--- src/rtl/ecc_scrub_pkg.sv ---
// Shared types and default widths for the ECC background scrubber.
package ecc_scrub_pkg;

    localparam int unsigned DEF_DATA_WIDTH   = 107;
    localparam int unsigned DEF_PARITY_WIDTH = 8;
    localparam int unsigned DEF_ADDR_WIDTH   = 8;

    typedef enum logic [2:0] {
        ST_IDLE,
        ST_WAIT,
        ST_READ,
        ST_CHECK,
        ST_WRITE,
        ST_NEXT
    } scrub_state_e;

endpackage

--- src/rtl/ecc_scrub_sat_cnt.sv ---
// Saturating event counter; clear wins over a same-cycle increment.
module ecc_scrub_sat_cnt #(
    parameter int unsigned CNT_WIDTH = 16
) (
    input  logic                 clk,
    input  logic                 rst_n,
    input  logic                 inc,
    input  logic                 clr,
    output logic [CNT_WIDTH-1:0] cnt
);

    logic [CNT_WIDTH-1:0] r_cnt;

    always_ff @(posedge clk) begin
        if (!rst_n) begin
            r_cnt <= '0;
        end else if (clr) begin
            r_cnt <= '0;
        end else if (inc && (r_cnt != '1)) begin
            r_cnt <= r_cnt + 1'b1;
        end
    end

    assign cnt = r_cnt;

endmodule

--- src/rtl/ecc_107_scrub_ctrl.sv ---
// Background ECC scrubber: walks the RAM in idle slots, writes back corrected
// single-bit errors and reports double-bit errors and checker faults.
module ecc_107_scrub_ctrl
    import ecc_scrub_pkg::*;
#(
    parameter int unsigned DATA_WIDTH   = DEF_DATA_WIDTH,
    parameter int unsigned PARITY_WIDTH = DEF_PARITY_WIDTH,
    parameter int unsigned ADDR_WIDTH   = DEF_ADDR_WIDTH,
    parameter int unsigned DEPTH        = 256,
    parameter int unsigned RD_LAT       = 1,
    parameter int unsigned CNT_WIDTH    = 16
) (
    input  logic                    clk,
    input  logic                    rst_n,
    input  logic                    scrub_en,
    input  logic [15:0]             scrub_interval,
    input  logic                    cnt_clr,
    input  logic                    func_req,
    input  logic                    func_we,
    input  logic [ADDR_WIDTH-1:0]   func_addr,
    output logic                    ram_cs,
    output logic                    ram_we,
    output logic [ADDR_WIDTH-1:0]   ram_addr,
    output logic [DATA_WIDTH-1:0]   ram_wdata,
    output logic [PARITY_WIDTH-1:0] ram_wparity,
    input  logic [DATA_WIDTH-1:0]   chk_data,
    input  logic [PARITY_WIDTH-1:0] chk_parity,
    input  logic                    chk_sbit_err,
    input  logic                    chk_dbit_err,
    input  logic                    chk_fault,
    output logic                    scrub_busy,
    output logic                    pass_done,
    output logic                    dbit_irq,
    output logic                    fault_irq,
    output logic [ADDR_WIDTH-1:0]   dbit_addr,
    output logic [CNT_WIDTH-1:0]    sbit_cnt,
    output logic [CNT_WIDTH-1:0]    dbit_cnt,
    output logic [CNT_WIDTH-1:0]    fault_cnt
);

    localparam int unsigned LAT_W = (RD_LAT > 1) ? $clog2(RD_LAT) : 1;

    scrub_state_e              r_state;
    logic [ADDR_WIDTH-1:0]     r_ptr;
    logic [15:0]               r_ival;
    logic [LAT_W-1:0]          r_lat;
    logic                      r_cancel;
    logic [DATA_WIDTH-1:0]     r_wdata;
    logic [PARITY_WIDTH-1:0]   r_wparity;
    logic                      r_pass_done;
    logic                      r_dbit_irq;
    logic                      r_fault_irq;
    logic [ADDR_WIDTH-1:0]     r_dbit_addr;

    logic                      w_cs;
    logic                      w_collide;
    logic                      w_sample;
    logic                      w_last;
    logic                      w_sbit_inc;
    logic                      w_dbit_inc;
    logic                      w_fault_inc;
    scrub_state_e              w_after;

    always_comb begin
        w_cs        = ((r_state == ST_READ) || (r_state == ST_WRITE)) && !func_req;
        w_collide   = func_req && func_we && (func_addr == r_ptr);
        w_sample    = (r_state == ST_CHECK) && (r_lat == LAT_W'(RD_LAT - 1));
        w_last      = (r_ptr == ADDR_WIDTH'(DEPTH - 1));
        // Fault outranks dbit, which outranks sbit; sbit still counts when cancelled.
        w_fault_inc = w_sample && chk_fault;
        w_dbit_inc  = w_sample && !chk_fault && chk_dbit_err;
        w_sbit_inc  = w_sample && !chk_fault && !chk_dbit_err && chk_sbit_err;
        w_after     = (scrub_interval == 16'd0) ? ST_READ : ST_WAIT;
    end

    always_ff @(posedge clk) begin
        if (!rst_n) begin
            r_state     <= ST_IDLE;
            r_ptr       <= '0;
            r_ival      <= '0;
            r_lat       <= '0;
            r_cancel    <= 1'b0;
            r_wdata     <= '0;
            r_wparity   <= '0;
            r_pass_done <= 1'b0;
            r_dbit_irq  <= 1'b0;
            r_fault_irq <= 1'b0;
            r_dbit_addr <= '0;
        end else begin
            r_pass_done <= 1'b0;
            r_dbit_irq  <= 1'b0;
            r_fault_irq <= 1'b0;
            case (r_state)
                ST_IDLE: begin
                    if (scrub_en) begin
                        r_ival  <= '0;
                        r_state <= w_after;
                    end
                end
                ST_WAIT: begin
                    if ((r_ival + 16'd1) >= scrub_interval) begin
                        r_state <= ST_READ;
                    end else begin
                        r_ival <= r_ival + 16'd1;
                    end
                end
                ST_READ: begin
                    if (!func_req) begin
                        r_lat    <= '0;
                        r_cancel <= 1'b0;
                        r_state  <= ST_CHECK;
                    end
                end
                ST_CHECK: begin
                    if (w_sample) begin
                        if (chk_fault) begin
                            r_fault_irq <= 1'b1;
                            r_dbit_addr <= r_ptr;
                            r_state     <= ST_NEXT;
                        end else if (chk_dbit_err) begin
                            r_dbit_irq  <= 1'b1;
                            r_dbit_addr <= r_ptr;
                            r_state     <= ST_NEXT;
                        end else if (chk_sbit_err && !(r_cancel || w_collide)) begin
                            r_wdata   <= chk_data;
                            r_wparity <= chk_parity;
                            r_state   <= ST_WRITE;
                        end else begin
                            r_state <= ST_NEXT;
                        end
                    end else begin
                        r_lat <= r_lat + 1'b1;
                        if (w_collide) begin
                            r_cancel <= 1'b1;
                        end
                    end
                end
                ST_WRITE: begin
                    // The write itself happens combinationally in the cycle func_req is low.
                    if (!func_req || w_collide) begin
                        r_state <= ST_NEXT;
                    end
                end
                ST_NEXT: begin
                    r_ptr       <= w_last ? '0 : r_ptr + 1'b1;
                    r_pass_done <= w_last;
                    r_ival      <= '0;
                    r_state     <= scrub_en ? w_after : ST_IDLE;
                end
                default: r_state <= ST_IDLE;
            endcase
        end
    end

    ecc_scrub_sat_cnt #(.CNT_WIDTH(CNT_WIDTH)) u_sbit_cnt (
        .clk   (clk),
        .rst_n (rst_n),
        .inc   (w_sbit_inc),
        .clr   (cnt_clr),
        .cnt   (sbit_cnt)
    );

    ecc_scrub_sat_cnt #(.CNT_WIDTH(CNT_WIDTH)) u_dbit_cnt (
        .clk   (clk),
        .rst_n (rst_n),
        .inc   (w_dbit_inc),
        .clr   (cnt_clr),
        .cnt   (dbit_cnt)
    );

    ecc_scrub_sat_cnt #(.CNT_WIDTH(CNT_WIDTH)) u_fault_cnt (
        .clk   (clk),
        .rst_n (rst_n),
        .inc   (w_fault_inc),
        .clr   (cnt_clr),
        .cnt   (fault_cnt)
    );

    assign ram_cs      = w_cs;
    assign ram_we      = w_cs && (r_state == ST_WRITE);
    assign ram_addr    = w_cs ? r_ptr : '0;
    assign ram_wdata   = r_wdata;
    assign ram_wparity = r_wparity;
    assign scrub_busy  = (r_state != ST_IDLE);
    assign pass_done   = r_pass_done;
    assign dbit_irq    = r_dbit_irq;
    assign fault_irq   = r_fault_irq;
    assign dbit_addr   = r_dbit_addr;

endmodule

--- config.mk ---
export PLATFORM = asap7
export DESIGN_NAME = ecc_107_scrub_ctrl
export DESIGN_NICKNAME = d
export VERILOG_FILES = /design/src/rtl/ecc_scrub_pkg.sv /design/src/rtl/ecc_scrub_sat_cnt.sv /design/src/rtl/ecc_107_scrub_ctrl.sv
export SDC_FILE = /design/constraint.sdc
export NUM_CORES = 1
export LEC_CHECK = 0
export BUFFER_PORTS_ARGS = -buffer_cell BUFx2_ASAP7_75t_R
export CAP_MARGIN = 0
export CORE_MARGIN = 0.75
export CORE_UTILIZATION = 50
export CORNER = TC
export DETAILED_ROUTE_END_ITERATION = 8
export GPL_ROUTABILITY_DRIVEN = 0
export GPL_TIMING_DRIVEN = 1
export PLACE_DENSITY_LB_ADDON = 0.05
export SYNTH_ARGS = -nofsm -noshare
export SYNTH_HDL_FRONTEND = slang
export SYNTH_SLANG_ARGS = --single-unit
--- constraint.sdc ---
# times in ps, capacitances in fF
create_clock -name clk -period 1230 [get_ports clk]
set_input_delay 123 -clock clk [delete_from_list [all_inputs] [get_ports clk]]
set_output_delay 123 -clock clk [all_outputs]
set_load 2 [all_outputs]
==> results.py, run 1 <==
metrics = {
    "synthesis": {
        "synth_common_cells": "207 x INVx1, 203 x DFFHQNx1, 154 x NAND2x1, 137 x OA211x2, 67 x BUFx2",
        "syn_avg_cell_area_um2": 0.124,
        "synth.cell_area_um2": 142,
        "synth-simple-area-share": 0.243,
        "synthArstFlopShare": 0,
        "synth_top_cell_by_area": "DFFHQNx1",
        "synthAdderAreaFrac": 0,
        "synth_nets": 1292,
        "synth_xor_area_frac": 0.0407,
        "yosysMostFrequentCell": "INVx1",
        "synth_ff_type": "DFFHQNx1",
        "synth-compound-area-share": 0.196,
        "ys_warn_count": 1,
        "synth_top_area_share": 0.417,
        "synth-seq-cells": 203,
        "synth_cells": 1144,
        "synth_area_leaders": "DFFHQNx1 42%, OA211x2 11%, NAND2x1 9.5%, INVx1 6.4%, BUFx2 3.4%",
        "synth_comb_area_leader": "simple AND/OR/NAND/NOR gates",
        "synth.distinct_cells": 35,
        "ys_seq_area_frac": 0.417,
    },
    "clock_tree": {
        "postCtsSetupBuffers": 0,
        "clk_pin_slew_ps": 16,
        "clockBufferDepth": 3,
        "cts.sinks": 203,
        "insertion_delay_ps": 97,
        "cts_made_buffers": 25,
        "cts-root-buf": "BUFx4",
        "cts_resized": 0,
        "hold_buffers": 0,
        "tritoncts": "done",
        "cts_max_level": 1,
    },
    "floorplan": {
        "coreArea_um2": 281,
        "initial_core_util": 0.505,
        "die_h_um": 18.3,
        "dieWidth_um": 18.3,
        "ioPinCount": 333,
        "die-area_um2": 337,
        "rows": 62,
    },
    "routing": {
        "drtPass1Iterations": 4,
        "drc_errors": 0,
        "drt_wl_total_um": 3080,
        "wl_per_cell_um": 1.95,
        "routed_via_density": 6.75,
        "vias": 10634,
        "drtIter0Drc": 243,
        "drtAntennaViolNets": 0,
    },
    "sta": {
        "rsz0062_at_grt": "no",
        "period_needed_ps": 573,
        "min_period_over_period": 0.466,
        "slew_viol_final": 0,
        "fmax_mhz": 1750,
        "slew_headroom": 0.0484,
        "setup_violations": 0,
        "worstMarginPinSlew_ps": 305,
        "skew_ps": 6.97,
        "setup_slack_ps": 657,
        "hold_violations": 0,
        "tns_ps": 0,
    },
    "run": {
        "cap_violations": 0,
    },
    "final_layout": {
        "drive_gt1_frac": 0.447,
        "area_growth_pct": 20.8,
        "final_nets": 1582,
        "diodes": 0,
    },
    "place": {
        "io_buffers": 332,
        "pre_cts_ws_ps": 665,
        "hpwl_um": 2230,
    },
    "global_routing": {
        "busiest_layer": "M2",
        "grt_pass1_vias": 9799,
        "grt_overflow": 0,
        "track_usage": 0.107,
        "use_m2": 0.254,
        "grt_pass1_wl_um": 4800,
        "grt_max_degree": 230,
        "grtUsagem3": 0.197,
        "grt_util_m4": 0.0363,
    },
    "setup_path": {
        "worstPathMaxFanout": 18,
        "endpoint_kind": "flop",
        "crit_start": "r_ival[1]",
        "worstPathRequired_ps": 1321,
        "crit_arrival_ps": 664,
        "r2r_cells": 9,
        "cp-endpoint": "r_ival[8]",
        "path_class": "flop to flop",
        "timing.rr.end": "r_ival[8]",
        "start_kind": "flop",
        "r2r_setup_slack_ps": 657,
        "r2r_start": "r_ival[1]",
    },
    "power_and_ir_drop": {
        "power_frac_clock": 0.363,
        "switchingPower_uw": 109,
        "powerDensity_nw_per_um2": 2560,
        "comb_power_share": 0.144,
        "switching_share": 0.248,
        "p_leak_nw": 175,
        "internal_power_uw": 329,
        "max-vdd-ir-drop_mv": 0.979,
        "power_uw": 438,
        "p_seq_frac": 0.493,
    },
    "min_path": {
        "hold_class": "input port to flop",
    },
    "run_status": {
        "status": "finished, final reports clean",
    },
}
==> cells by family after synthesis <==
family                    after synthesis
DFF                                   203
xor gates and xnor gates               36
and+or+nand+nor                       383
buffers and inverters                 280
AOI/OAI and AO/OA                     242
==> layout make-up <==
| class | count | area [µm²] |
|---|---|---|
| well taps | 124 | 3.62 |
| inverters | 207 | 9.05 |
| multi-input cells | 661 | 68.0 |
| clock buffers | 43 | 6.08 |
| repair buffers | 336 | 25.4 |
| flip-flops and latches | 203 | 59.2 |
| fillers | 1602 | 110 |
| clock inverters | 1 | 0.0729 |
==> flip-flops by register name, indices dropped and copies added, names as in the netlist, 3 cells and up <==
signal,count
u_fault_cnt.cnt,16
ram_wdata,107
u_dbit_cnt.cnt,16
r_ival,16
r_ptr,8
ram_wparity,8
dbit_addr,8
u_sbit_cnt.cnt,16
r_state,3
==> per-layer routing <==
layer | wire, µm | vias to the layer above
M5 | 195 | 6
M4 | 326 | 227
M7 | 0 | -
M2 | 1210 | 5433
M1 | - | 4331
M6 | 0 | 0
M3 | 1350 | 637
==> critical path, cell delays in order (launching register included) <==
cell	delay [ps]
DFFHQNx1	77
OR5x1	107
OR3x1	78
OR5x1	54
OA31x2	28
OR4x1	41
OA211x2	38
OA211x2	60
OA211x2	53
AO21x1	23
==> how the worst min path moves through the flow <==
stage	slack (ps)	cells after the start	startpoint	to
5_1_grt	48	2	chk_fault	fault_irq
2_1_floorplan	54	1	u_dbit_cnt.cnt[15]	u_dbit_cnt.cnt[15]
6_report	54	2	chk_fault	fault_irq
4_1_cts	52	2	chk_fault	fault_irq
3_5_place_dp	58	1	u_fault_cnt.cnt[15]	u_fault_cnt.cnt[15]
3_3_place_gp	57	1	u_fault_cnt.cnt[15]	u_fault_cnt.cnt[15]
==> per-stage QoR <==
step	util	std cells	instance area, µm²	hold WS [ps]
after CTS	0.607	1573	171	51.6
after floorplan	-	1144	142	54.2
after global routing	0.610	1575	171	48.2
final	0.610	1575	171	54.0
after detailed placement	0.585	1529	164	57.9
after global placement	0.585	1529	164	57.0
==> cell usage in the layout (no fill, tap or decap), drive strengths merged <==
cell	n
XNOR2	27
DFFHQN	203
AO221	7
NOR2	33
OA22	2
AND3	53
AOI22	2
AOI211	1
OR2	19
AND4	7
AO22	1
AO31	1
OR4	16
NOR3	4
OA31	2
OAI21	24
AOI21	5
OA222	1
OA211	137
OR5	7
BUF	379
NAND2	154
AO21	32
XOR2	9
AND2	47
AO32	6
INV	208
OA21	21
NAND3	1
OR3	42
==> power groups by stage <==
stage	combinational (mW)	clock, mW	sequential (mW)
after global placement	0.0631	0	0.222
after CTS	0.0636	0.161	0.216
after floorplan	0.0523	0	0.218
after detailed placement	0.0633	0	0.222
final	0.0632	0.159	0.216
after global routing	0.0669	0.168	0.216
No activity file was read; power rests on OpenSTA's default activity.
==> run 2, diff against run 1 <==
CORE_UTILIZATION = 48   (was 50)
clock period = 500 ps   (was 1230 ps; I/O delays follow)
==> run 2 against run 1 <==
Effect of this change:
- worst hold slack worse by 49 ps
- non-clock buffer count rose by 241
- die area is 3.8% higher
- clock skew up 3.0 ps
- core utilization rose by 3.4 points
- routed wire length rose by 9.5%
==> results.py, run 2 (synthesized netlist as in run 1, its figures left out) <==
metrics = {
    "clock_tree": {
        "tritoncts": "done",
        "cts.sinks": 203,
        "insertion_delay_ps": 98,
        "clockBufferDepth": 3,
        "cts_max_level": 1,
        "clk_pin_slew_ps": 16,
        "cts-root-buf": "BUFx4",
        "cts_made_buffers": 25,
    },
    "routing": {
        "wl_per_cell_um": 1.86,
        "wl_m2_um": 1200,
        "drt_wl_total_um": 3370,
        "wl_m3_um": 1580,
        "routed_via_density": 6.59,
        "vias": 11932,
        "drc_errors": 0,
        "drtAntennaViolNets": 0,
        "m4_length_um": 426,
        "drtIter0Drc": 315,
        "drtPass1Iterations": 4,
    },
    "floorplan": {
        "rows": 63,
        "dieWidth_um": 18.7,
        "die-area_um2": 349,
        "ioPinCount": 333,
        "initial_core_util": 0.486,
        "die_h_um": 18.7,
        "coreArea_um2": 292,
    },
    "global_routing": {
        "grt_max_degree": 118,
        "grt_overflow": 0,
        "track_usage": 0.111,
        "grt_pass1_wl_um": 5170,
        "grt_pass1_vias": 11065,
    },
    "setup_path": {
        "start_kind": "flop",
        "worstPathMaxFanout": 17,
        "path_class": "flop to flop",
        "timing.rr.end": "r_state[0]",
        "r2r_cells": 11,
        "worstPathRequired_ps": 589,
        "cp_slowest_cell": "DFFHQNx1",
        "crit_start": "r_ival[4]",
        "endpoint_kind": "flop",
        "r2r_setup_slack_ps": 9,
        "slowest_delay_ps": 63,
        "cp-endpoint": "r_state[0]",
        "crit_arrival_ps": 580,
        "cpMostUsedCell": "OA211x2",
        "worstPathCellList": "OR5x1, BUFx3, OR4x1, XNOR2x2, AO221x1, OA211x2, OA211x2, OA211x2, BUFx6f, AO21x1, OA211x2",
        "r2r_start": "r_ival[4]",
    },
    "power_and_ir_drop": {
        "max-vdd-ir-drop_mv": 2.63,
        "power_frac_clock": 0.331,
        "p_leak_nw": 190,
        "p_seq_frac": 0.480,
        "internal_power_uw": 813,
        "powerDensity_nw_per_um2": 5800,
        "switching_share": 0.254,
        "comb_power_share": 0.189,
        "switchingPower_uw": 277,
    },
    "place": {
        "io_buffers": 332,
        "hpwl_um": 2270,
        "placed_cell_area_um2": 166,
    },
    "run": {
        "cap_violations": 0,
    },
    "sta": {
        "rsz0062_at_grt": "no",
        "min_period_over_period": 0.982,
        "worstMarginPinSlew_ps": 199,
        "period_needed_ps": 491,
        "slew_headroom": 0.379,
        "hold_violations": 0,
        "tns_ps": 0,
        "setup_violations": 0,
        "slew_viol_final": 0,
        "fmax_mhz": 2040,
        "skew_ps": 9.99,
    },
    "final_layout": {
        "fin_area_um2": 188,
        "final_cell_mix": "562 x BUFx2, 207 x INVx1, 203 x DFFHQNx1, 154 x NAND2x1, 137 x OA211x2",
        "drive_gt1_frac": 0.524,
        "diodes": 0,
        "largest_reg_flops": 107,
        "area_growth_pct": 32.5,
        "final_nets": 1823,
        "layout_commonest_cell": "BUFx2",
        "n_fill_cell": 1559,
    },
    "min_path": {
        "hold_class": "input port to flop",
        "hold_depth": 3,
    },
    "run_status": {
        "status": "finished, final reports clean",
    },
}
[run 2: cell types whose count changed in the layout (fill, tap and decap cells not counted), sizes merged]
cell,delta
BUF,+234
[run 2: cell type report]
type	count	area (µm²)	area share
Multi-Input combinational cell	661	68.0	0.362
Sequential cell	203	59.2	0.315
Timing Repair Buffer	577	42.7	0.227
Inverter	207	9.05	0.0482
Clock buffer	36	5.26	0.0280
Tap cell	126	3.67	0.0195
Clock inverter	1	0.117	0.000621
[run 2: metal layers]
metal,vias to the layer above,part of all wire,GRT usage
M7,-,0,0
M6,0,0,0
M5,0,0.049,0.0280
M4,211,0.13,0.0353
M3,783,0.47,0.228
M2,6132,0.36,0.248
M1,4806,-,-
[run 2: how the worst min path moves through the flow]
stage,start,to,slack (ps)
global placement,u_fault_cnt.cnt[15],u_fault_cnt.cnt[15],58
floorplan,chk_fault,fault_irq,52
CTS,chk_parity[6],ram_wparity[6],0.1
finish,chk_data[3],ram_wdata[3],5
global route,chk_data[3],ram_wdata[3],-0.3
detailed placement,u_dbit_cnt.cnt[15],u_dbit_cnt.cnt[15],57
[run 2: through the flow]
| stage | cells | util | power, mW | setup WS, ps | hold WS [ps] |
|---|---|---|---|---|---|
| 2_1_floorplan | 1144 | - | 0.664 | 30.7 | 51.9 |
| 3_3_place_gp | 1546 | 0.568 | 0.706 | 13.2 | 58.0 |
| 3_5_place_dp | 1546 | 0.568 | 0.707 | 9.61 | 56.8 |
| 4_1_cts | 1782 | 0.636 | 1.08 | 11.2 | 0.103 |
| 5_1_grt | 1811 | 0.643 | 1.12 | 4.07 | -0.283 |
| 6_report | 1811 | 0.643 | 1.09 | 9.01 | 4.53 |
[run 2: power groups by stage]
stage / Combinational (mW) / Clock [mW] / Sequential, mW
after global routing: 0.216 / 0.382 / 0.524
after floorplan: 0.128 / 0 / 0.536
after detailed placement: 0.168 / 0 / 0.539
after CTS: 0.195 / 0.366 / 0.523
final: 0.206 / 0.361 / 0.523
after global placement: 0.167 / 0 / 0.539
[run 2: critical path, delay by kind of cell, from the launching register on]
family | cells | cell delay, ps
compound gates | 6 | 207
simple gates | 2 | 106
buf+inv | 2 | 68
flops | 1 | 63
xor+xnor | 1 | 35
[run 2: repair_timing]
action / 4_1_cts / 5_1_grt
hold buffers: 199 / 26
gates resized for setup: 0 / 1
endpoints found under the setup margin: 0 / 5
setup buffers: 0 / 3
hold endpoints to repair: 122 / 26
==> run 3, diff against run 2 <==
ABC_AREA = 1   (was not set)
==> run 3 against run 2 <==
Effect of this change:
- fmax rose by 11%
- worst setup slack gained 47 ps
- design area is 0.59% lower
- routed wire length down 5.8%
- worst hold slack improved by 1.1 ps
- highest routed layer unchanged
==> results.py, run 3 <==
metrics = {
    "run_status": {
        "status": "finished, final reports clean",
    },
    "synthesis": {
        "synth_nets": 1443,
        "syn_avg_cell_area_um2": 0.114,
        "synth.cell_area_um2": 148,
        "ys_seq_area_frac": 0.399,
        "synth-seq-cells": 203,
        "synth_ff_type": "DFFHQNx1",
        "synth_cells": 1295,
        "synth_top_area_share": 0.399,
        "synth_common_cells": "378 x INVx1, 203 x DFFHQNx1, 197 x NAND2x1, 138 x OA211x2, 53 x NOR2x1",
        "synth_top_cell_by_area": "DFFHQNx1",
        "ys_warn_count": 1,
        "synth.distinct_cells": 35,
        "synth_area_leaders": "DFFHQNx1 40%, NAND2x1 12%, INVx1 11%, OA211x2 11%, NOR2x1 3.1%",
        "yosysMostFrequentCell": "INVx1",
        "synthArstFlopShare": 0,
    },
    "final_layout": {
        "final_core_util": 0.616,
        "largest_reg_flops": 107,
        "drive_gt1_frac": 0.416,
        "final_cell_mix": "456 x BUFx2, 378 x INVx1, 203 x DFFHQNx1, 197 x NAND2x1, 138 x OA211x2",
        "diodes": 0,
        "layout_commonest_cell": "BUFx2",
        "final_nets": 1871,
        "area_growth_pct": 26.0,
        "n_fill_cell": 1767,
    },
    "floorplan": {
        "die-area_um2": 364,
        "dieWidth_um": 19.1,
        "ioPinCount": 333,
        "coreArea_um2": 303,
        "rows": 64,
        "initial_core_util": 0.489,
        "die_h_um": 19.1,
    },
    "setup_path": {
        "timing.rr.end": "r_ival[15]",
        "cp_slowest_cell": "DFFHQNx1",
        "worstPathRequired_ps": 580,
        "r2r_setup_slack_ps": 56,
        "path_class": "flop to flop",
        "r2r_start": "r_ival[0]",
        "r2r_cells": 14,
        "endpoint_kind": "flop",
        "worstPathMaxFanout": 10,
        "start_kind": "flop",
        "slowest_delay_ps": 80,
        "crit_arrival_ps": 524,
        "worstPathCellList": "NOR2x2, NAND2x2, NOR2x2, XOR2x2, NAND2x1, OAI21x1, NOR2x1, NAND2x1, OAI21x1, AOI21x1, OAI21x1, BUFx3, NAND2x1, AOI21x1",
    },
    "sta": {
        "setup_slack_ps": 56.1,
        "tns_ps": 0,
        "skew_ps": 6.39,
        "slew_viol_final": 0,
        "hold_violations": 0,
        "worstMarginPinSlew_ps": 213,
        "period_needed_ps": 444,
        "slew_headroom": 0.335,
        "min_period_over_period": 0.888,
        "rsz0062_at_grt": "no",
        "fmax_mhz": 2250,
        "setup_violations": 0,
    },
    "min_path": {
        "holdCritStartpoint": "chk_parity[5]",
        "min_to": "ram_wparity[5]",
        "hold_depth": 4,
        "hold_class": "input port to flop",
    },
    "power_and_ir_drop": {
        "comb_power_share": 0.189,
        "switching_share": 0.270,
        "power_frac_clock": 0.333,
        "internal_power_uw": 790,
        "switchingPower_uw": 292,
        "p_leak_nw": 182,
        "max-vdd-ir-drop_mv": 1.66,
        "p_seq_frac": 0.478,
        "powerDensity_nw_per_um2": 5790,
        "power_mw": 1.08,
    },
    "global_routing": {
        "grt_pass1_wl_um": 5030,
        "grt_max_degree": 135,
        "grt_overflow": 0,
        "track_usage": 0.104,
        "grt_pass1_vias": 10894,
    },
    "routing": {
        "wl_m3_um": 1410,
        "m4_length_um": 353,
        "vias": 11468,
        "wl_per_cell_um": 1.70,
        "drtAntennaViolNets": 0,
        "drtIter0Drc": 270,
        "wl_m2_um": 1220,
        "routed_via_density": 6.16,
        "drc_errors": 0,
        "drtPass1Iterations": 4,
        "drt_wl_total_um": 3170,
    },
    "clock_tree": {
        "cts_made_buffers": 25,
        "cts_resized": 0,
        "insertion_delay_ps": 97,
        "cts.sinks": 203,
        "clockBufferDepth": 3,
        "cts-root-buf": "BUFx4",
        "cts_max_level": 1,
        "tritoncts": "done",
        "clk_pin_slew_ps": 15,
    },
    "place": {
        "pre_cts_ws_ps": 61.3,
        "io_buffers": 332,
        "hpwl_um": 2310,
    },
    "run": {
        "cap_violations": 0,
    },
}
[run 3: changes by cell type after synthesis, moves of 13 or more]
cell | before | now
AND2x2 | 47 | 23
NAND2x2 | 0 | 13
AOI21x1 | 5 | 39
OR3x1 | 42 | 8
NAND2x1 | 154 | 197
OR2x2 | 19 | 2
INVx1 | 207 | 378
BUFx2 | 67 | 50
NOR2x1 | 33 | 53
XNOR2x2 | 27 | 0
[run 3: area by class of cell]
cell class / count / area, µm² / share of cell area
Timing Repair Buffer: 454 / 33.6 / 0.180
Clock inverter: 1 / 0.0729 / 0.000390
Inverter: 382 / 16.8 / 0.0897
Clock buffer: 38 / 5.32 / 0.0285
Multi-Input combinational cell: 657 / 68.1 / 0.365
Sequential cell: 203 / 59.2 / 0.317
Tap cell: 128 / 3.73 / 0.0200
[run 3: logic make-up (layout without fill, tap and decap cells)]
logic type      after synthesis  in the layout  synth area share
fa+ha+maj                     1              1          0.000885
xor+xnor                     15             15            0.0163
simple gates                384            384             0.244
buf+inv                     435            875             0.141
flops                       203            203             0.399
compound gates              257            257             0.198
[run 3: worst max path at each step]
stage	start	slack, ps	to	cells after the start
global route	r_ival[0]	40	r_ival[15]	14
floorplan	r_ival[1]	87	r_ival[10]	14
CTS	r_ival[0]	60	r_ival[15]	14
finish	r_ival[0]	56	r_ival[15]	14
detailed placement	r_ival[0]	61	r_ival[15]	14
global placement	r_ival[0]	70	r_ival[15]	14
[run 3: worst max-delay path: cells and delay by family (launching register included)]
family | cells | cell delay [ps]
AO/OA/AOI/OAI | 5 | 86
buffers and inverters | 1 | 47
flip-flops | 1 | 80
AND/OR/NAND/NOR | 7 | 169
XOR/XNOR | 1 | 40
[run 3: per-layer routing]
metal,share of wire,GRT usage
M7,0,0
M6,0,0
M5,0.061,0.0362
M4,0.11,0.0421
M3,0.44,0.196
M2,0.38,0.237
[run 3: per-stage QoR]
stage	instances	cell area [µm²]	hold slack (ps)
finish	1863	187	5.58
global placement	1710	173	56.5
floorplan	1295	148	54.6
CTS	1847	186	0.0448
global route	1863	187	0.961
detailed placement	1710	173	57.0
[run 3: power groups by stage]
stage	Combinational [mW]	Clock, mW	Sequential [mW]
after CTS	0.204	0.367	0.518
after floorplan	0.153	0	0.530
final	0.205	0.360	0.518
after detailed placement	0.190	0	0.533
after global routing	0.216	0.384	0.517
after global placement	0.190	0	0.533
[run 3: what timing repair did]
action	4_1_cts	5_1_grt
hold endpoints to repair	98	16
hold buffers	98	16
setup buffers	0	0
